===== config.mk =====
export PLATFORM = ihp-sg13g2
export DESIGN_NAME = switch_drop_stats
export DESIGN_NICKNAME = d
export VERILOG_FILES = /design/src/rtl/switch_drop_stats_pkg.sv /design/src/rtl/switch_drop_stats_sat_counter.sv /design/src/rtl/switch_drop_stats.sv
export SDC_FILE = /design/constraint.sdc
export NUM_CORES = 1
export LEC_CHECK = 0
export BUFFER_PORTS_ARGS = -buffer_cell sg13g2_buf_4
export CAP_MARGIN = 30
export CORE_MARGIN = 22
export CORE_UTILIZATION = 40
export CTS_BUF_LIST = sg13g2_buf_2 sg13g2_buf_4 sg13g2_buf_8
export CTS_CLUSTER_SIZE = 7
export DETAILED_ROUTE_END_ITERATION = 8
export PLACE_DENSITY_LB_ADDON = 0.1
export RECOVER_POWER = 50
export SYNTH_ARGS = -nofsm -noshare
export SYNTH_HDL_FRONTEND = slang
export SYNTH_SLANG_ARGS = --single-unit

===== constraint.sdc =====
create_clock -name i_clk -period 3.05 [get_ports i_clk]
set_clock_uncertainty 0.1 [all_clocks]
set_input_delay 0.1525 -clock i_clk [delete_from_list [all_inputs] [get_ports i_clk]]
set_output_delay 0.1525 -clock i_clk [all_outputs]
set_load 0.01 [all_outputs]

===== src/rtl/switch_drop_stats_pkg.sv =====
// -----------------------------------------------------------------------------
// stats_pkg
// Shared definitions for the switch drop-statistics block:
//   - rd_sel_e    : read-port counter select encoding
//   - DEF_CNT_W / DEF_TOT_W : default counter widths
//   - popcount()  : population count of a target mask (up to POP_MAX_W bits)
// -----------------------------------------------------------------------------
package stats_pkg;

  typedef enum logic [1:0] {
    SEL_ACC      = 2'd0,
    SEL_DROP_PKT = 2'd1,
    SEL_DROP_TGT = 2'd2,
    SEL_TOTAL    = 2'd3
  } rd_sel_e;

  localparam int DEF_CNT_W = 16;
  localparam int DEF_TOT_W = 20;

  // popcount operates on a fixed-width vector; callers zero-extend their mask
  localparam int POP_MAX_W = 32;
  localparam int POP_OUT_W = 6;

  function automatic logic [POP_OUT_W-1:0] popcount(input logic [POP_MAX_W-1:0] v);
    logic [POP_OUT_W-1:0] c;
    c = '0;
    for (int i = 0; i < POP_MAX_W; i++) begin
      c = c + {{(POP_OUT_W-1){1'b0}}, v[i]};
    end
    return c;
  endfunction

endpackage


===== src/rtl/switch_drop_stats_sat_counter.sv =====
// -----------------------------------------------------------------------------
// stats_sat_counter
// Saturating up-counter. Adds i_inc each enabled cycle, clamping at all-ones.
// Ports:
//   i_clk, i_rst_n      : clock, asynchronous active-low reset
//   i_inc [INC_W]       : increment amount for this cycle
//   i_en                : counting enable (increment applied only when high)
//   i_clr               : synchronous clear; wins over everything else
//   i_clr_on_read       : counter is being read destructively this cycle; the
//                         stored value is discarded but this cycle's increment
//                         is kept
//   o_value [W]         : current count
//   o_at_max            : count is all-ones
// -----------------------------------------------------------------------------
module stats_sat_counter #(
  parameter int W     = 16,
  parameter int INC_W = 4
) (
  input  logic             i_clk,
  input  logic             i_rst_n,
  input  logic [INC_W-1:0] i_inc,
  input  logic             i_en,
  input  logic             i_clr,
  input  logic             i_clr_on_read,
  output logic [W-1:0]     o_value,
  output logic             o_at_max
);

  // One extra bit over the wider operand so the sum can never wrap
  localparam int SW = ((W > INC_W) ? W : INC_W) + 1;
  localparam logic [SW-1:0] MAX_EXT = {{(SW-W){1'b0}}, {W{1'b1}}};

  logic [W-1:0]  r_value;
  logic [W-1:0]  w_base;
  logic [SW-1:0] w_sum;
  logic [W-1:0]  w_next;

  always_comb begin
    w_base = i_clr_on_read ? '0 : r_value;
    w_sum  = SW'(w_base) + SW'(i_inc);
    w_next = w_base;
    if (i_en) begin
      w_next = (w_sum > MAX_EXT) ? {W{1'b1}} : w_sum[W-1:0];
    end
  end

  always_ff @(posedge i_clk or negedge i_rst_n) begin
    if (!i_rst_n) begin
      r_value <= '0;
    end else if (i_clr) begin
      r_value <= '0;
    end else begin
      r_value <= w_next;
    end
  end

  assign o_value  = r_value;
  assign o_at_max = &r_value;

endmodule


===== src/rtl/switch_drop_stats.sv =====
// -----------------------------------------------------------------------------
// switch_drop_stats
// Per-port accept/drop statistics for an N-port switch. Each cycle, a port with
// i_valid_in set is an accept if its FIFO is not full, otherwise a drop. Drops
// are also weighted by popcount of the port's target mask (lost output copies),
// both per port and in one aggregate total. All counters saturate.
//
// Ports:
//   i_clk, i_rst_n        : clock, asynchronous active-low reset
//   i_valid_in [NP]       : per-port ingress valid
//   i_target_in [NP*NP]   : per-port target mask, port p at [p*NP +: NP]
//   i_fifo_full [NP]      : per-port ingress FIFO full
//   i_stats_en            : counting enable (low freezes counters)
//   i_clr                 : synchronous clear of all counters and o_sat
//   i_rd_en, i_rd_port, i_rd_sel : read request (sel: acc/drop_pkt/drop_tgt/total)
//   o_rd_valid, o_rd_data : read response, one cycle after the request
//   o_sat [NP]            : sticky "a counter of port p saturated"
//
// Build option: STATS_CLR_ON_READ_EN makes reads destructive (the counter read
// is zeroed on the sampling edge; o_sat[p] clears once all three of port p's
// counters have been read since it was set).
// -----------------------------------------------------------------------------
module switch_drop_stats
  import stats_pkg::*;
#(
  parameter int NUM_PORTS = 4,
  parameter int CNT_W     = DEF_CNT_W,
  parameter int TOT_W     = DEF_TOT_W,
  localparam int PW       = (NUM_PORTS > 1) ? $clog2(NUM_PORTS) : 1
) (
  input  logic                           i_clk,
  input  logic                           i_rst_n,
  input  logic [NUM_PORTS-1:0]           i_valid_in,
  input  logic [NUM_PORTS*NUM_PORTS-1:0] i_target_in,
  input  logic [NUM_PORTS-1:0]           i_fifo_full,
  input  logic                           i_stats_en,
  input  logic                           i_clr,
  input  logic                           i_rd_en,
  input  logic [PW-1:0]                  i_rd_port,
  input  logic [1:0]                     i_rd_sel,
  output logic                           o_rd_valid,
  output logic [TOT_W-1:0]               o_rd_data,
  output logic [NUM_PORTS-1:0]           o_sat
);

  localparam int PC_W = $clog2(NUM_PORTS + 1);
  localparam int TI_W = $clog2(NUM_PORTS * NUM_PORTS + 1);
  localparam logic [PW:0] NP_EXT = (PW + 1)'(NUM_PORTS);

  logic [NUM_PORTS-1:0] w_acc_ev;
  logic [NUM_PORTS-1:0] w_drop_ev;
  logic [PC_W-1:0]      w_pc       [NUM_PORTS];
  logic [CNT_W-1:0]     w_acc      [NUM_PORTS];
  logic [CNT_W-1:0]     w_dpkt     [NUM_PORTS];
  logic [CNT_W-1:0]     w_dtgt     [NUM_PORTS];
  logic [NUM_PORTS-1:0] w_acc_max;
  logic [NUM_PORTS-1:0] w_dpkt_max;
  logic [NUM_PORTS-1:0] w_dtgt_max;
  logic [NUM_PORTS-1:0] w_cor_acc;
  logic [NUM_PORTS-1:0] w_cor_dpkt;
  logic [NUM_PORTS-1:0] w_cor_dtgt;
  logic                 w_cor_tot;
  logic [TI_W-1:0]      w_tot_inc;
  logic [TOT_W-1:0]     w_tot;
  logic                 w_tot_max;
  logic                 w_port_ok;
  logic [TOT_W-1:0]     w_rd_data;
  logic [NUM_PORTS-1:0] w_sat_next;

  logic                 r_rd_valid;
  logic [TOT_W-1:0]     r_rd_data;
  logic [NUM_PORTS-1:0] r_sat;

  // ---------------------------------------------------------------- per port
  generate
    for (genvar gi = 0; gi < NUM_PORTS; gi++) begin : g_port
      assign w_acc_ev[gi]  = i_valid_in[gi] & ~i_fifo_full[gi];
      assign w_drop_ev[gi] = i_valid_in[gi] &  i_fifo_full[gi];
      assign w_pc[gi]      = w_drop_ev[gi]
                             ? PC_W'(popcount(POP_MAX_W'(i_target_in[gi*NUM_PORTS +: NUM_PORTS])))
                             : '0;

`ifdef STATS_CLR_ON_READ_EN
      assign w_cor_acc[gi]  = i_rd_en && (i_rd_sel == SEL_ACC)      && (i_rd_port == PW'(gi));
      assign w_cor_dpkt[gi] = i_rd_en && (i_rd_sel == SEL_DROP_PKT) && (i_rd_port == PW'(gi));
      assign w_cor_dtgt[gi] = i_rd_en && (i_rd_sel == SEL_DROP_TGT) && (i_rd_port == PW'(gi));
`else
      assign w_cor_acc[gi]  = 1'b0;
      assign w_cor_dpkt[gi] = 1'b0;
      assign w_cor_dtgt[gi] = 1'b0;
`endif

      stats_sat_counter #(.W(CNT_W), .INC_W(1)) u_acc (
        .i_clk(i_clk), .i_rst_n(i_rst_n), .i_inc(w_acc_ev[gi]), .i_en(i_stats_en),
        .i_clr(i_clr), .i_clr_on_read(w_cor_acc[gi]),
        .o_value(w_acc[gi]), .o_at_max(w_acc_max[gi])
      );

      stats_sat_counter #(.W(CNT_W), .INC_W(1)) u_dpkt (
        .i_clk(i_clk), .i_rst_n(i_rst_n), .i_inc(w_drop_ev[gi]), .i_en(i_stats_en),
        .i_clr(i_clr), .i_clr_on_read(w_cor_dpkt[gi]),
        .o_value(w_dpkt[gi]), .o_at_max(w_dpkt_max[gi])
      );

      stats_sat_counter #(.W(CNT_W), .INC_W(PC_W)) u_dtgt (
        .i_clk(i_clk), .i_rst_n(i_rst_n), .i_inc(w_pc[gi]), .i_en(i_stats_en),
        .i_clr(i_clr), .i_clr_on_read(w_cor_dtgt[gi]),
        .o_value(w_dtgt[gi]), .o_at_max(w_dtgt_max[gi])
      );
    end
  endgenerate

  // ---------------------------------------------------------------- total
  always_comb begin
    w_tot_inc = '0;
    for (int p = 0; p < NUM_PORTS; p++) begin
      w_tot_inc = w_tot_inc + TI_W'(w_pc[p]);
    end
  end

`ifdef STATS_CLR_ON_READ_EN
  assign w_cor_tot = i_rd_en && (i_rd_sel == SEL_TOTAL);
`else
  assign w_cor_tot = 1'b0;
`endif

  // Total saturation is reported nowhere; its at_max is intentionally unused.
  stats_sat_counter #(.W(TOT_W), .INC_W(TI_W)) u_total (
    .i_clk(i_clk), .i_rst_n(i_rst_n), .i_inc(w_tot_inc), .i_en(i_stats_en),
    .i_clr(i_clr), .i_clr_on_read(w_cor_tot),
    .o_value(w_tot), .o_at_max(w_tot_max)
  );

  // ---------------------------------------------------------------- read mux
  // Counter outputs are the registered values, i.e. before this cycle's
  // increment and before any same-cycle clear.
  assign w_port_ok = ({1'b0, i_rd_port} < NP_EXT);

  always_comb begin
    w_rd_data = '0;
    case (rd_sel_e'(i_rd_sel))
      SEL_TOTAL:    w_rd_data = w_tot;
      SEL_ACC:      if (w_port_ok) w_rd_data = TOT_W'(w_acc[i_rd_port]);
      SEL_DROP_PKT: if (w_port_ok) w_rd_data = TOT_W'(w_dpkt[i_rd_port]);
      SEL_DROP_TGT: if (w_port_ok) w_rd_data = TOT_W'(w_dtgt[i_rd_port]);
      default:      w_rd_data = '0;
    endcase
  end

  always_ff @(posedge i_clk or negedge i_rst_n) begin
    if (!i_rst_n) begin
      r_rd_valid <= 1'b0;
      r_rd_data  <= '0;
    end else begin
      r_rd_valid <= i_rd_en;
      if (i_rd_en) begin
        r_rd_data <= w_rd_data;
      end
    end
  end

  // ---------------------------------------------------------------- sat flags
`ifdef STATS_CLR_ON_READ_EN
  // r_seen[p] records which of {dtgt, dpkt, acc} were read since sat[p] rose
  logic [2:0] r_seen      [NUM_PORTS];
  logic [2:0] w_seen_next [NUM_PORTS];

  always_comb begin
    for (int p = 0; p < NUM_PORTS; p++) begin
      logic       any_max;
      logic [2:0] hits;
      logic [2:0] seen_all;
      any_max  = w_acc_max[p] | w_dpkt_max[p] | w_dtgt_max[p];
      hits     = {w_cor_dtgt[p], w_cor_dpkt[p], w_cor_acc[p]};
      seen_all = r_seen[p] | hits;
      w_sat_next[p]  = r_sat[p];
      w_seen_next[p] = r_seen[p];
      if (!r_sat[p]) begin
        w_sat_next[p]  = any_max;
        w_seen_next[p] = any_max ? hits : 3'b000;
      end else if (&seen_all) begin
        w_sat_next[p]  = 1'b0;
        w_seen_next[p] = 3'b000;
      end else begin
        w_seen_next[p] = seen_all;
      end
    end
  end

  always_ff @(posedge i_clk or negedge i_rst_n) begin
    if (!i_rst_n) begin
      for (int p = 0; p < NUM_PORTS; p++) r_seen[p] <= 3'b000;
    end else if (i_clr) begin
      for (int p = 0; p < NUM_PORTS; p++) r_seen[p] <= 3'b000;
    end else begin
      for (int p = 0; p < NUM_PORTS; p++) r_seen[p] <= w_seen_next[p];
    end
  end
`else
  assign w_sat_next = r_sat | w_acc_max | w_dpkt_max | w_dtgt_max;
`endif

  always_ff @(posedge i_clk or negedge i_rst_n) begin
    if (!i_rst_n) begin
      r_sat <= '0;
    end else if (i_clr) begin
      r_sat <= '0;
    end else begin
      r_sat <= w_sat_next;
    end
  end

  assign o_rd_valid = r_rd_valid;
  assign o_rd_data  = r_rd_data;
  assign o_sat      = r_sat;

endmodule


==> run metrics, run 1 <==
top-level port count=58; n_taps=0; endpoint class of the critical path=flop; H-tree Lvls=3; hold-critical path depth=5; vias in the first global route=between 10000 and 15000; Worst Hold Slack=around 140 ps; detailed placement HPWL=between 40000 and 50000 um; Die ar.=a little over 90000 sq um; Crit Path Category=input pin to flop; setup violators final=0; clk sink count=237; commonest cells after routing, fill and taps aside=237 x dfrbpq_1, 150 x nor2_1, 147 x a21oi_1, 138 x buf_1, 105 x and2_1; Total GRT Usage=around 8%; R2R cell count=9; initial DRC count=between 500 and 600; Sequential Area=11600 sq um; antenna violations before repair=0; Final WS setup=between 600 and 700 ps; Ys Warns=1; RSZ-0062 raised after global routing=no; HP Class=input pin to flop; VDD IR max=about 2.6 mV; WP data required=approximately 3100 ps; Resized cells post-CTS=0; Post-CTS Setup Inserts=0; initial core utilization=roughly two fifths; routed wire length=about 59000 um; Synth Flop Type=dfrbpq_1; Max Transition Viols Final=0; fillers=slightly above 4000; reg-to-reg setup timing slack=between 900 and 1000 ps; RD Place Congestion=0.490; leakage=about 2500 nW; WP data arrival=between 2000 and 2500 ps; area of the multi-input gates=~13000 sq um; CTS tree=done; critical path fanouts, max=7; DRC Markers=0; Clock Latency Late Sink=between 200 and 300 ps; status=finished clean; CTS Hold Bufs=6; critical path startpoint category=input pin; post-synth cell types=34; Clk pin slew, worst setup/hold paths=about 30 ps; fin crit share=about four fifths; Syn Nets=1729; top achievable clock speed=between 400 and 500 MHz; max_cap viols=0; Port-buffer cells=57; post-synthesis register bit count=between 200 and 250; share of layout cells above drive strength 1=5.44%; core area=66500 sq um; first-pass GRT wire length=87700 um; DRT Pass-1 Iters=5; Slew @ Worst Pin=roughly 430 ps; CTS Buf Count=43; Final Instance Area=between 20000 and 30000 sq um; Slowest-stage cell, CP=buf_1; power per standard cell area=roughly 240 nW/um^2; DP Worst Slack=317 ps; hold_sp=i_valid_in[1]; Ant. Diodes=0; DIE WIDTH=slightly above 300 um; overflow left after global routing=0; vias per cell=about 6.9; # rows=between 60 and 70; commonest non-fill, non-tap cell in the layout=dfrbpq_1; CP peak stage delay=between 200 and 250 ps; fin util=approximately two fifths; TNS Setup=0 ps; pin count of the biggest net entering global routing=9; nets@finish=1700; Slew headroom=a little over 80%; Syn-to-layout area delta=2.85%; Longest Clk Path Bufs=3; sequential share of the synthesized area=between 40% and 50%; crit path cell chain=buf_4, nand2_1, nor3_1, nand2_2, o21ai_1, xnor2_1, xor2_1, xnor2_1, o21ai_1, a221oi_1, buf_1, buf_1, and2_1, a221oi_1; worst r2r dst=g_port[1].u_dtgt.o_value[10]; final hold vios=0; final worst path period need=2380 ps; DIE HEIGHT=~300 um; Mapped Area=between 20000 and 30000 sq um; Final ANT Viol Nets=0; Syn Area/Cell=15.8 sq um; Placed Area=between 20000 and 30000 sq um; Via Count=around 12000; Reg-to-Reg Start=g_port[1].u_dtgt.o_value[12]; Routed wire per std cell=between 30 and 40 um; CTS root buf=buf_8; Syn Inst Count=around 1700; max-fanout violation count=0; hold worst-path end=g_port[1].u_dpkt.o_value[0]
-- power by group --
part	internal (W)	switching, W
Clock	0.00118	0.000868
Combinational	0.000192	0.000218
Sequential	0.00423	0.0000208
-- flip-flops by register name, indices dropped and copies added (netlist names) --
signal                 flops
g_port.u_dpkt.o_value     64
o_sat                      4
u_total.o_value           20
g_port.u_dtgt.o_value     64
g_port.u_acc.o_value      64
o_rd_valid                 1
o_rd_data                 20
-- Yosys cell counts, types with 4 or more instances --
cell type,instances,share of area [%]
o21ai_1,100,3.4
mux4_1,64,9.1
nand2_1,89,2.4
nor4_1,6,0.24
buf_2,11,0.37
xor2_1,11,0.59
buf_4,9,0.49
a221oi_1,30,1.6
and2_1,105,3.5
xnor2_1,25,1.4
a21oi_1,147,5.0
inv_1,67,1.4
buf_1,230,6.2
nor2b_1,57,1.9
and4_1,35,1.9
a22oi_1,6,0.24
a21o_1,4,0.19
and3_1,24,1.1
nor3_1,99,3.3
nor2_1,150,4.1
nand4_1,41,1.7
nand3b_1,4,0.19
or2_1,10,0.34
buf_8,6,0.53
nand3_1,69,2.3
nand2b_1,17,0.57
dfrbpq_1,237,43
mux2_1,31,2.1
-- cell type report --
type	count	share of cell area [%]
repair buffers	182	5.96
flip-flops and latches	237	42.0
inverters	67	1.32
clock inverters	1	0.0197
multi-input cells	1136	46.5
clock buffers	49	4.18
-- cell families after synthesis --
group / after synthesis / synth area share (%)
compound gates: 289 / 10.5
xor+xnor: 36 / 1.94
buf+inv: 323 / 8.95
flops: 237 / 43.2
mux: 95 / 11.2
simple gates: 716 / 24.2
-- per-stage QoR --
| stage | power [W] | cells |
|---|---|---|
| global placement | 0.00471 | 1616 |
| global route | 0.00690 | 1672 |
| detailed placement | 0.00471 | 1616 |
| CTS | 0.00675 | 1672 |
| floorplan | 0.00457 | 1696 |
| finish | 0.00672 | 1672 |
-- routing by layer --
metal | GRT usage [%] | wire (um) | vias up
Metal3 | 13.7 | 27400 | 157
Metal4 | 0 | 781 | 0
Metal2 | 19.8 | 30700 | 5374
Metal1 | - | - | 6032
Metal5 | 0 | 0 | -
-- how the worst max path moves through the flow --
stage,depth (start not counted),to,slack (ps),startpoint
floorplan,17,u_total.o_value[11],870,i_target_in[7]
global placement,13,u_total.o_value[1],360,i_fifo_full[0]
detailed placement,13,u_total.o_value[1],320,i_fifo_full[0]
CTS,13,u_total.o_value[1],630,i_fifo_full[0]
global route,13,u_total.o_value[1],380,i_fifo_full[0]
finish,14,u_total.o_value[11],670,i_fifo_full[0]
-- critical path: cells and delay by family --
family          cells  cell delay (ps)
buf+inv             3              480
compound gates      4              630
simple gates        4              690
xor+xnor            3              460
(Power assumes the default switching activity.)
==> inputs of run 2 (changes only) <==
clock period = 2.2 ns   (was 3.05 ns; I/O delays follow)
==> run 2 against run 1 <==
Compared with the run above:
- core utilization up 0.91 points
- register-to-register slack worse by 650 ps
- hold slack worse by 73 ps
- sequential share of layout area down 0.90 points
- first-iteration DRC count up 0.50%
- combinational power up 46%
- non-clock buffer count up 81
- global-route usage up 0.24 points
- highest routed layer unchanged
==> run metrics, run 2 (synthesis gave the netlist of run 1 again) <==
nets@finish=1781 (was 1700); fin cells=1753 (was 1672); overflow left after global routing=0 (unchanged); VDD IR max=7.61 mV (was 2.58 mV); Total GRT Usage=8.48% (was 8.24%); H-tree Lvls=3 (unchanged); Final ANT Viol Nets=0 (unchanged); # rows=68 (unchanged); WP data arrival=2100 ps (was 2440 ps); Sw Ratio=16.8% (was 16.5%); endpoint class of the critical path=flop (unchanged); Syn-to-layout area delta=5.10% (was 2.85%); commonest cells after routing, fill and taps aside=237 x dfrbpq_1, 206 x buf_1, 150 x nor2_1, 147 x a21oi_1, 105 x and2_1 (was 237 x dfrbpq_1, 150 x nor2_1, 147 x a21oi_1, 138 x buf_1, 105 x and2_1); RD Place Congestion=0.489 (was 0.490); Routed wire per std cell=34.3 um (was 35.2 um); detailed placement HPWL=48400 um (was 46900 um); Metal3 GRT Util=14.4% (was 13.7%); clk sink count=237 (unchanged); critical path fanouts, max=7 (unchanged); Die ar.=91900 sq um (unchanged); Port-buffer cells=57 (unchanged); commonest non-fill, non-tap cell in the layout=dfrbpq_1 (unchanged); setup violators final=0 (unchanged); first-pass GRT wire length=90300 um (was 87700 um); DIE HEIGHT=303 um (unchanged); clock group share of total power=30.6% (about the same); CTS Buf Count=43 (unchanged); area of the multi-input gates=12900 sq um (unchanged); Sequential Area=11600 sq um (unchanged); Crit Path Category=input pin to flop (unchanged); Resized cells post-CTS=0 (unchanged); initial core utilization=40.4% (unchanged); n_taps=0 (unchanged); share of layout cells above drive strength 1=6.16% (was 5.44%); DP Worst Slack=-145 ps (was 317 ps); DRC Markers=0 (unchanged); Clock Latency Late Sink=300 ps (was 290 ps); Slew @ Worst Pin=424 ps (was 432 ps); max-fanout violation count=0 (unchanged); CTS tree=done (unchanged); Ant. Diodes=0 (unchanged); top-level port count=58 (unchanged); GRT busiest layer=Metal2 (unchanged); CTS root buf=buf_8 (unchanged); Max Transition Viols Final=0 (unchanged); internal power=0.00779 W (was 0.00561 W); max_cap viols=0 (unchanged); Clk pin slew, worst setup/hold paths=30 ps (about the same); Metal4 Use GR=0.0741% (was 0%); Via Count=12000 (was 11600); critical path startpoint category=input pin (unchanged); vias per cell=6.87 (was 6.92); WP data required=2240 ps (was 3100 ps); leakage=2500 nW (was 2540 nW); routed wire length=60100 um (was 58800 um); power per standard cell area=332 nW/um^2 (was 243 nW/um^2); Placed Cells=1700 (was 1616); total net switching power=0.00157 W (was 0.00111 W); HP Class=input pin to flop (unchanged); vias in the first global route=12300 (was 11600); Final WS setup=143 ps (was 665 ps); pin count of the biggest net entering global routing=9 (unchanged); core area=66500 sq um (unchanged); DIE WIDTH=303 um (unchanged); Slew headroom=83.1% (was 82.8%); initial DRC count=600 (was 597); final worst path period need=a little over 2000 ps; final hold vios=0 (unchanged); fin util=42.5% (was 41.6%); Longest Clk Path Bufs=3 (unchanged); fin crit share=between 90% and 100%; combinational share of power=6.4% (was 6.1%); RSZ-0062 raised after global routing=no (unchanged); Metal2 Use GR=19.9% (was 19.8%); Sequential Power Share=63.0% (was 63.3%); top achievable clock speed=486 MHz; Final Instance Area=28200 sq um (was 27600 sq um); fillers=4076 (was 4065); antenna violations before repair=0 (unchanged); Placed Area=27200 sq um (was 26500 sq um); status=finished clean (unchanged); DRT Pass-1 Iters=4 (was 5)
-- run 2: cell count changes in the layout (fill, tap and decap cells not counted) --
cell / delta
buf_2: +13
dlygate4sd3_1: -4
buf_4: +4
buf_1: +68
-- run 2: final cells by class --
cell class	instances	share of cell area [%]
clock buffer	49	4.09
inverter	67	1.29
timing repair buffer	263	7.97
sequential	237	41.1
clock inverter	1	0.0193
multi-input combinational	1136	45.5
-- run 2: power by group through the flow --
stage                     sequential [W]  combinational, W  clock [W]
after floorplan                  0.00594          0.000390          0
after global placement           0.00596          0.000605          0
after detailed placement         0.00596          0.000606          0
after CTS                        0.00590          0.000611    0.00289
after global routing             0.00590          0.000652    0.00306
final                            0.00590          0.000600    0.00287
-- run 2: critical path: stages --
cell,delay [ps]
buf_4,70
nand2_1,140
nor3_2,170
a22oi_1,110
o21ai_1,190
xnor2_1,130
buf_2,110
xor2_1,110
xnor2_1,110
o21ai_1,90
a221oi_1,160
buf_4,180
buf_2,110
nand4_1,110
a221oi_1,180
-- run 2: through the flow --
stage	power, W	setup TNS (ps)	hold WS [ps]
after global placement	0.00656	-930	116
after floorplan	0.00633	0	42.2
after detailed placement	0.00656	-1750	115
after global routing	0.00961	0	64.0
final	0.00937	0	70.9
after CTS	0.00940	0	3.87
-- run 2: what timing repair did --
action	CTS	global route
endpoints found under the setup margin	0	3
setup buffers	0	1
hold buffers	2	0
endpoints found under the hold margin	4	0
-- run 2: final timing paths --
check,startpoint,end,slack [ps],depth (start not counted)
hold / removal,i_clr,g_port[2].u_dtgt.o_value[8],70,3
max in group asynchronous,i_rst_n,g_port[3].u_dtgt.o_value[11],970,5
setup reg to reg,u_total.o_value[9],u_total.o_value[0],280,8
setup / recovery,i_fifo_full[1],u_total.o_value[13],140,15
hold reg to reg,o_rd_data[19],o_rd_data[19],190,2
min in group asynchronous,i_rst_n,g_port[2].u_acc.o_value[1],230,2
-- run 2: per-layer routing --
metal | vias to the layer above | wire length (um)
Metal1 | 6188 | -
Metal2 | 5636 | 30200
Metal3 | 222 | 28400
Metal4 | 0 | 1500
Metal5 | - | 0
==> inputs of run 3 (changes only) <==
ABC_AREA = 1   (was not set)
RECOVER_POWER = 100   (was 50)
==> run 3 against run 2 <==
Compared with the run above:
- the run now ends with setup timing unresolved
- die area is 6.3% higher
- synthesized cell count up 36%
- highest routed layer is now Metal5
- clock power about the same
==> run metrics, run 3 <==
routed wire length=75700 um (was 60100 um); area leader, netlist=dfrbpq_1 (unchanged); sequential share of the synthesized area=40.3% (was 43.2%); initial DRC count=932 (was 600); Die ar.=97700 sq um (was 91900 sq um); Final Instance Area=33100 sq um (was 28200 sq um); antenna violations before repair=0 (unchanged); DRT Pass-1 Iters=5 (was 4); share of layout cells above drive strength 1=7.83% (was 6.16%); Total GRT Usage=10.1% (was 8.48%); final worst path period need=2690 ps (was 2060 ps); post-synth cell types=33 (was 34); critical path startpoint category=input pin (unchanged); vias in the first global route=16500 (was 12300); fin crit share=122% (was 93.5%); clk sink count=237 (unchanged); hold_sp=i_valid_in[1] (was i_clr); Synth Flop Type=dfrbpq_1 (unchanged); Mapped Area=28800 sq um (was 26900 sq um); Clock Latency Late Sink=300 ps (about the same); post-synthesis register bit count=237 (unchanged); max-fanout violation count=0 (unchanged); top-level port count=58 (unchanged); HP Class=input pin to flop (unchanged); Syn Nets=2336 (was 1729); initial core utilization=40.6% (was 40.4%); Slew headroom=83.8% (was 83.1%); Syn Area/Cell=12.5 sq um (was 15.8 sq um); final hold vios=0 (unchanged); leading cell types by count after synthesis=377 x o21ai_1, 372 x nand2_1, 313 x inv_1 (was 237 x dfrbpq_1, 230 x buf_1, 150 x nor2_1); status=complete, but fails checks (was finished clean); fin cells=2694 (was 1753); max_cap viols=0 (unchanged); power per standard cell area=290 nW/um^2 (was 332 nW/um^2); critical path fanouts, max=4 (was 7); leakage=2470 nW (was 2500 nW); Final WS setup=-493 ps (was 143 ps); Placed Area=31600 sq um (was 27200 sq um); # rows=70 (was 68); CP Launch Point=i_target_in[1] (was i_fifo_full[1]); H-tree Lvls=3 (unchanged); pin count of the biggest net entering global routing=9 (unchanged); Via Count=16500 (was 12000); Syn-to-layout area delta=14.7% (was 5.10%); overflow left after global routing=0 (unchanged); fillers=4501 (was 4076); WP data required=2280 ps (was 2240 ps); WP data arrival=2780 ps (was 2100 ps); CTS root buf=buf_8 (unchanged); Ant. Diodes=0 (unchanged); Routed wire per std cell=28.1 um (was 34.3 um); detailed placement HPWL=59900 um (was 48400 um); Slew @ Worst Pin=406 ps (was 424 ps); setup violators final=20 (was 0); Ys Warns=1 (unchanged); CTS tree=done (unchanged); most common cell in the netlist=o21ai_1 (was dfrbpq_1); DRC Markers=0 (unchanged); Slowest-stage cell, CP=nand3_1 (was o21ai_1); core area=71000 sq um (was 66500 sq um); Final ANT Viol Nets=0 (unchanged); DIE WIDTH=313 um (was 303 um); Worst Hold Slack=37.4 ps (was 70.9 ps); DIE HEIGHT=313 um (was 303 um); top achievable clock speed=371 MHz (was 486 MHz); top cells by area, synth=dfrbpq_1 40%, o21ai_1 12%, nand2_1 9.4% (was dfrbpq_1 43%, mux4_1 9.1%, buf_1 6.2%); commonest cells after routing, fill and taps aside=436 x buf_1, 377 x o21ai_1, 362 x nand2_1, 308 x inv_1, 237 x dfrbpq_1 (was 237 x dfrbpq_1, 206 x buf_1, 150 x nor2_1, 147 x a21oi_1, 105 x and2_1); vias per cell=6.13 (was 6.87); Longest Clk Path Bufs=3 (unchanged); nets@finish=2722 (was 1781); VDD IR max=12.1 mV (was 7.61 mV); Port-buffer cells=57 (unchanged); endpoint class of the critical path=flop (unchanged); Worst Path Buf+Inv=19 (was 4); first-pass GRT wire length=115000 um (was 90300 um); CP most frequent cell=buf_1; RD Place Congestion=0.495 (was 0.489); Placed Cells=2597 (was 1700); CTS Buf Count=43 (unchanged); Max Transition Viols Final=0 (unchanged); post-synth top area share=40.3% (was 43.2%); failing checks=setup timing; RSZ-0062 raised after global routing=yes (was no); n_taps=0 (unchanged); Clk pin slew, worst setup/hold paths=30 ps (about the same); Reg-to-Reg Start=u_total.o_value[1] (was u_total.o_value[9]); Syn Inst Count=2303 (was 1696); commonest non-fill, non-tap cell in the layout=buf_1 (was dfrbpq_1); cell family with most CP delay=simple AND/OR/NAND/NOR gates (was compound AO/OA/AOI/OAI gates); TNS Setup=-7390 ps (was 0 ps); Crit Path Category=input pin to flop (unchanged); CP peak stage delay=160 ps (was 190 ps)
==> run 3: cells by family after synthesis <==
| logic type | Yosys count | synth area share (%) |
|---|---|---|
| DFF | 237 | 40.3 |
| AOI/OAI and AO/OA | 650 | 21.2 |
| buffers and inverters | 483 | 10.4 |
| and+or+nand+nor | 855 | 24.3 |
| xor gates and xnor gates | 78 | 3.93 |
==> run 3: metrics by stage <==
step / setup slack [ps] / power, W / util, %
3_3_place_gp: -568 / 0.00674 / 44.5
6_report: -493 / 0.00959 / 46.6
4_1_cts: -293 / 0.00963 / 46.6
3_5_place_dp: -700 / 0.00675 / 44.5
2_1_floorplan: -359 / 0.00635 / -
5_1_grt: -646 / 0.00987 / 46.6
==> run 3: where the power goes <==
group | switching [W] | total (W) | internal, W
Sequential | 0.0000274 | 0.00592 | 0.00590
Clock | 0.00125 | 0.00289 | 0.00164
Combinational | 0.000519 | 0.000779 | 0.000259
==> run 3: what timing repair did <==
action / 4_1_cts / 5_1_grt
pin swaps: 10 / 22
hold buffers: 2 / 0
hold endpoints to repair: 5 / 0
cloned: 0 / 0
setup endpoints to repair: 20 / 51
gates resized for setup: 8 / 37
setup buffers: 34 / 13
==> run 3: path summary, 6_finish.rpt <==
kind	slack, ps	depth (start not counted)	end
setup / recovery	-490	36	u_total.o_value[1]
hold / removal	40	4	g_port[1].u_acc.o_value[0]
setup reg to reg	70	23	u_total.o_value[1]
hold reg to reg	190	2	o_rd_data[9]
max in group asynchronous	880	4	g_port[3].u_dpkt.o_value[0]
min in group asynchronous	360	2	g_port[2].u_dpkt.o_value[10]
==> run 3: area by class of cell <==
| type | count | area (sq um) | share of cell area (%) |
|---|---|---|---|
| sequential | 237 | 11600 | 35.1 |
| clock buffer | 49 | 1160 | 3.49 |
| multi-input combinational | 1583 | 14500 | 43.7 |
| inverter | 323 | 1790 | 5.41 |
| clock inverter | 1 | 5.44 | 0.0165 |
| timing repair buffer | 501 | 4050 | 12.2 |
==> run 3: worst register-to-register path, stage delays in order (launching register included) <==
cell,delay [ps]
dfrbpq_1,250
nand3_1,170
buf_1,100
buf_1,70
buf_1,70
buf_1,70
buf_1,60
buf_1,70
buf_1,60
buf_1,70
buf_1,60
buf_1,70
buf_1,80
buf_1,70
buf_1,70
buf_1,70
buf_1,60
buf_1,60
buf_1,70
a21oi_2,70
nand2b_1,100
nand2_1,60
nand2_1,40
nand2_1,50
==> run 3: layer usage <==
layer	GRT usage, %	vias up	wire length, um
Metal3	15.5	414	32300
Metal1	-	8497	-
Metal2	25.1	7612	39700
Metal5	0.0736	-	148
Metal4	0.648	2	3540
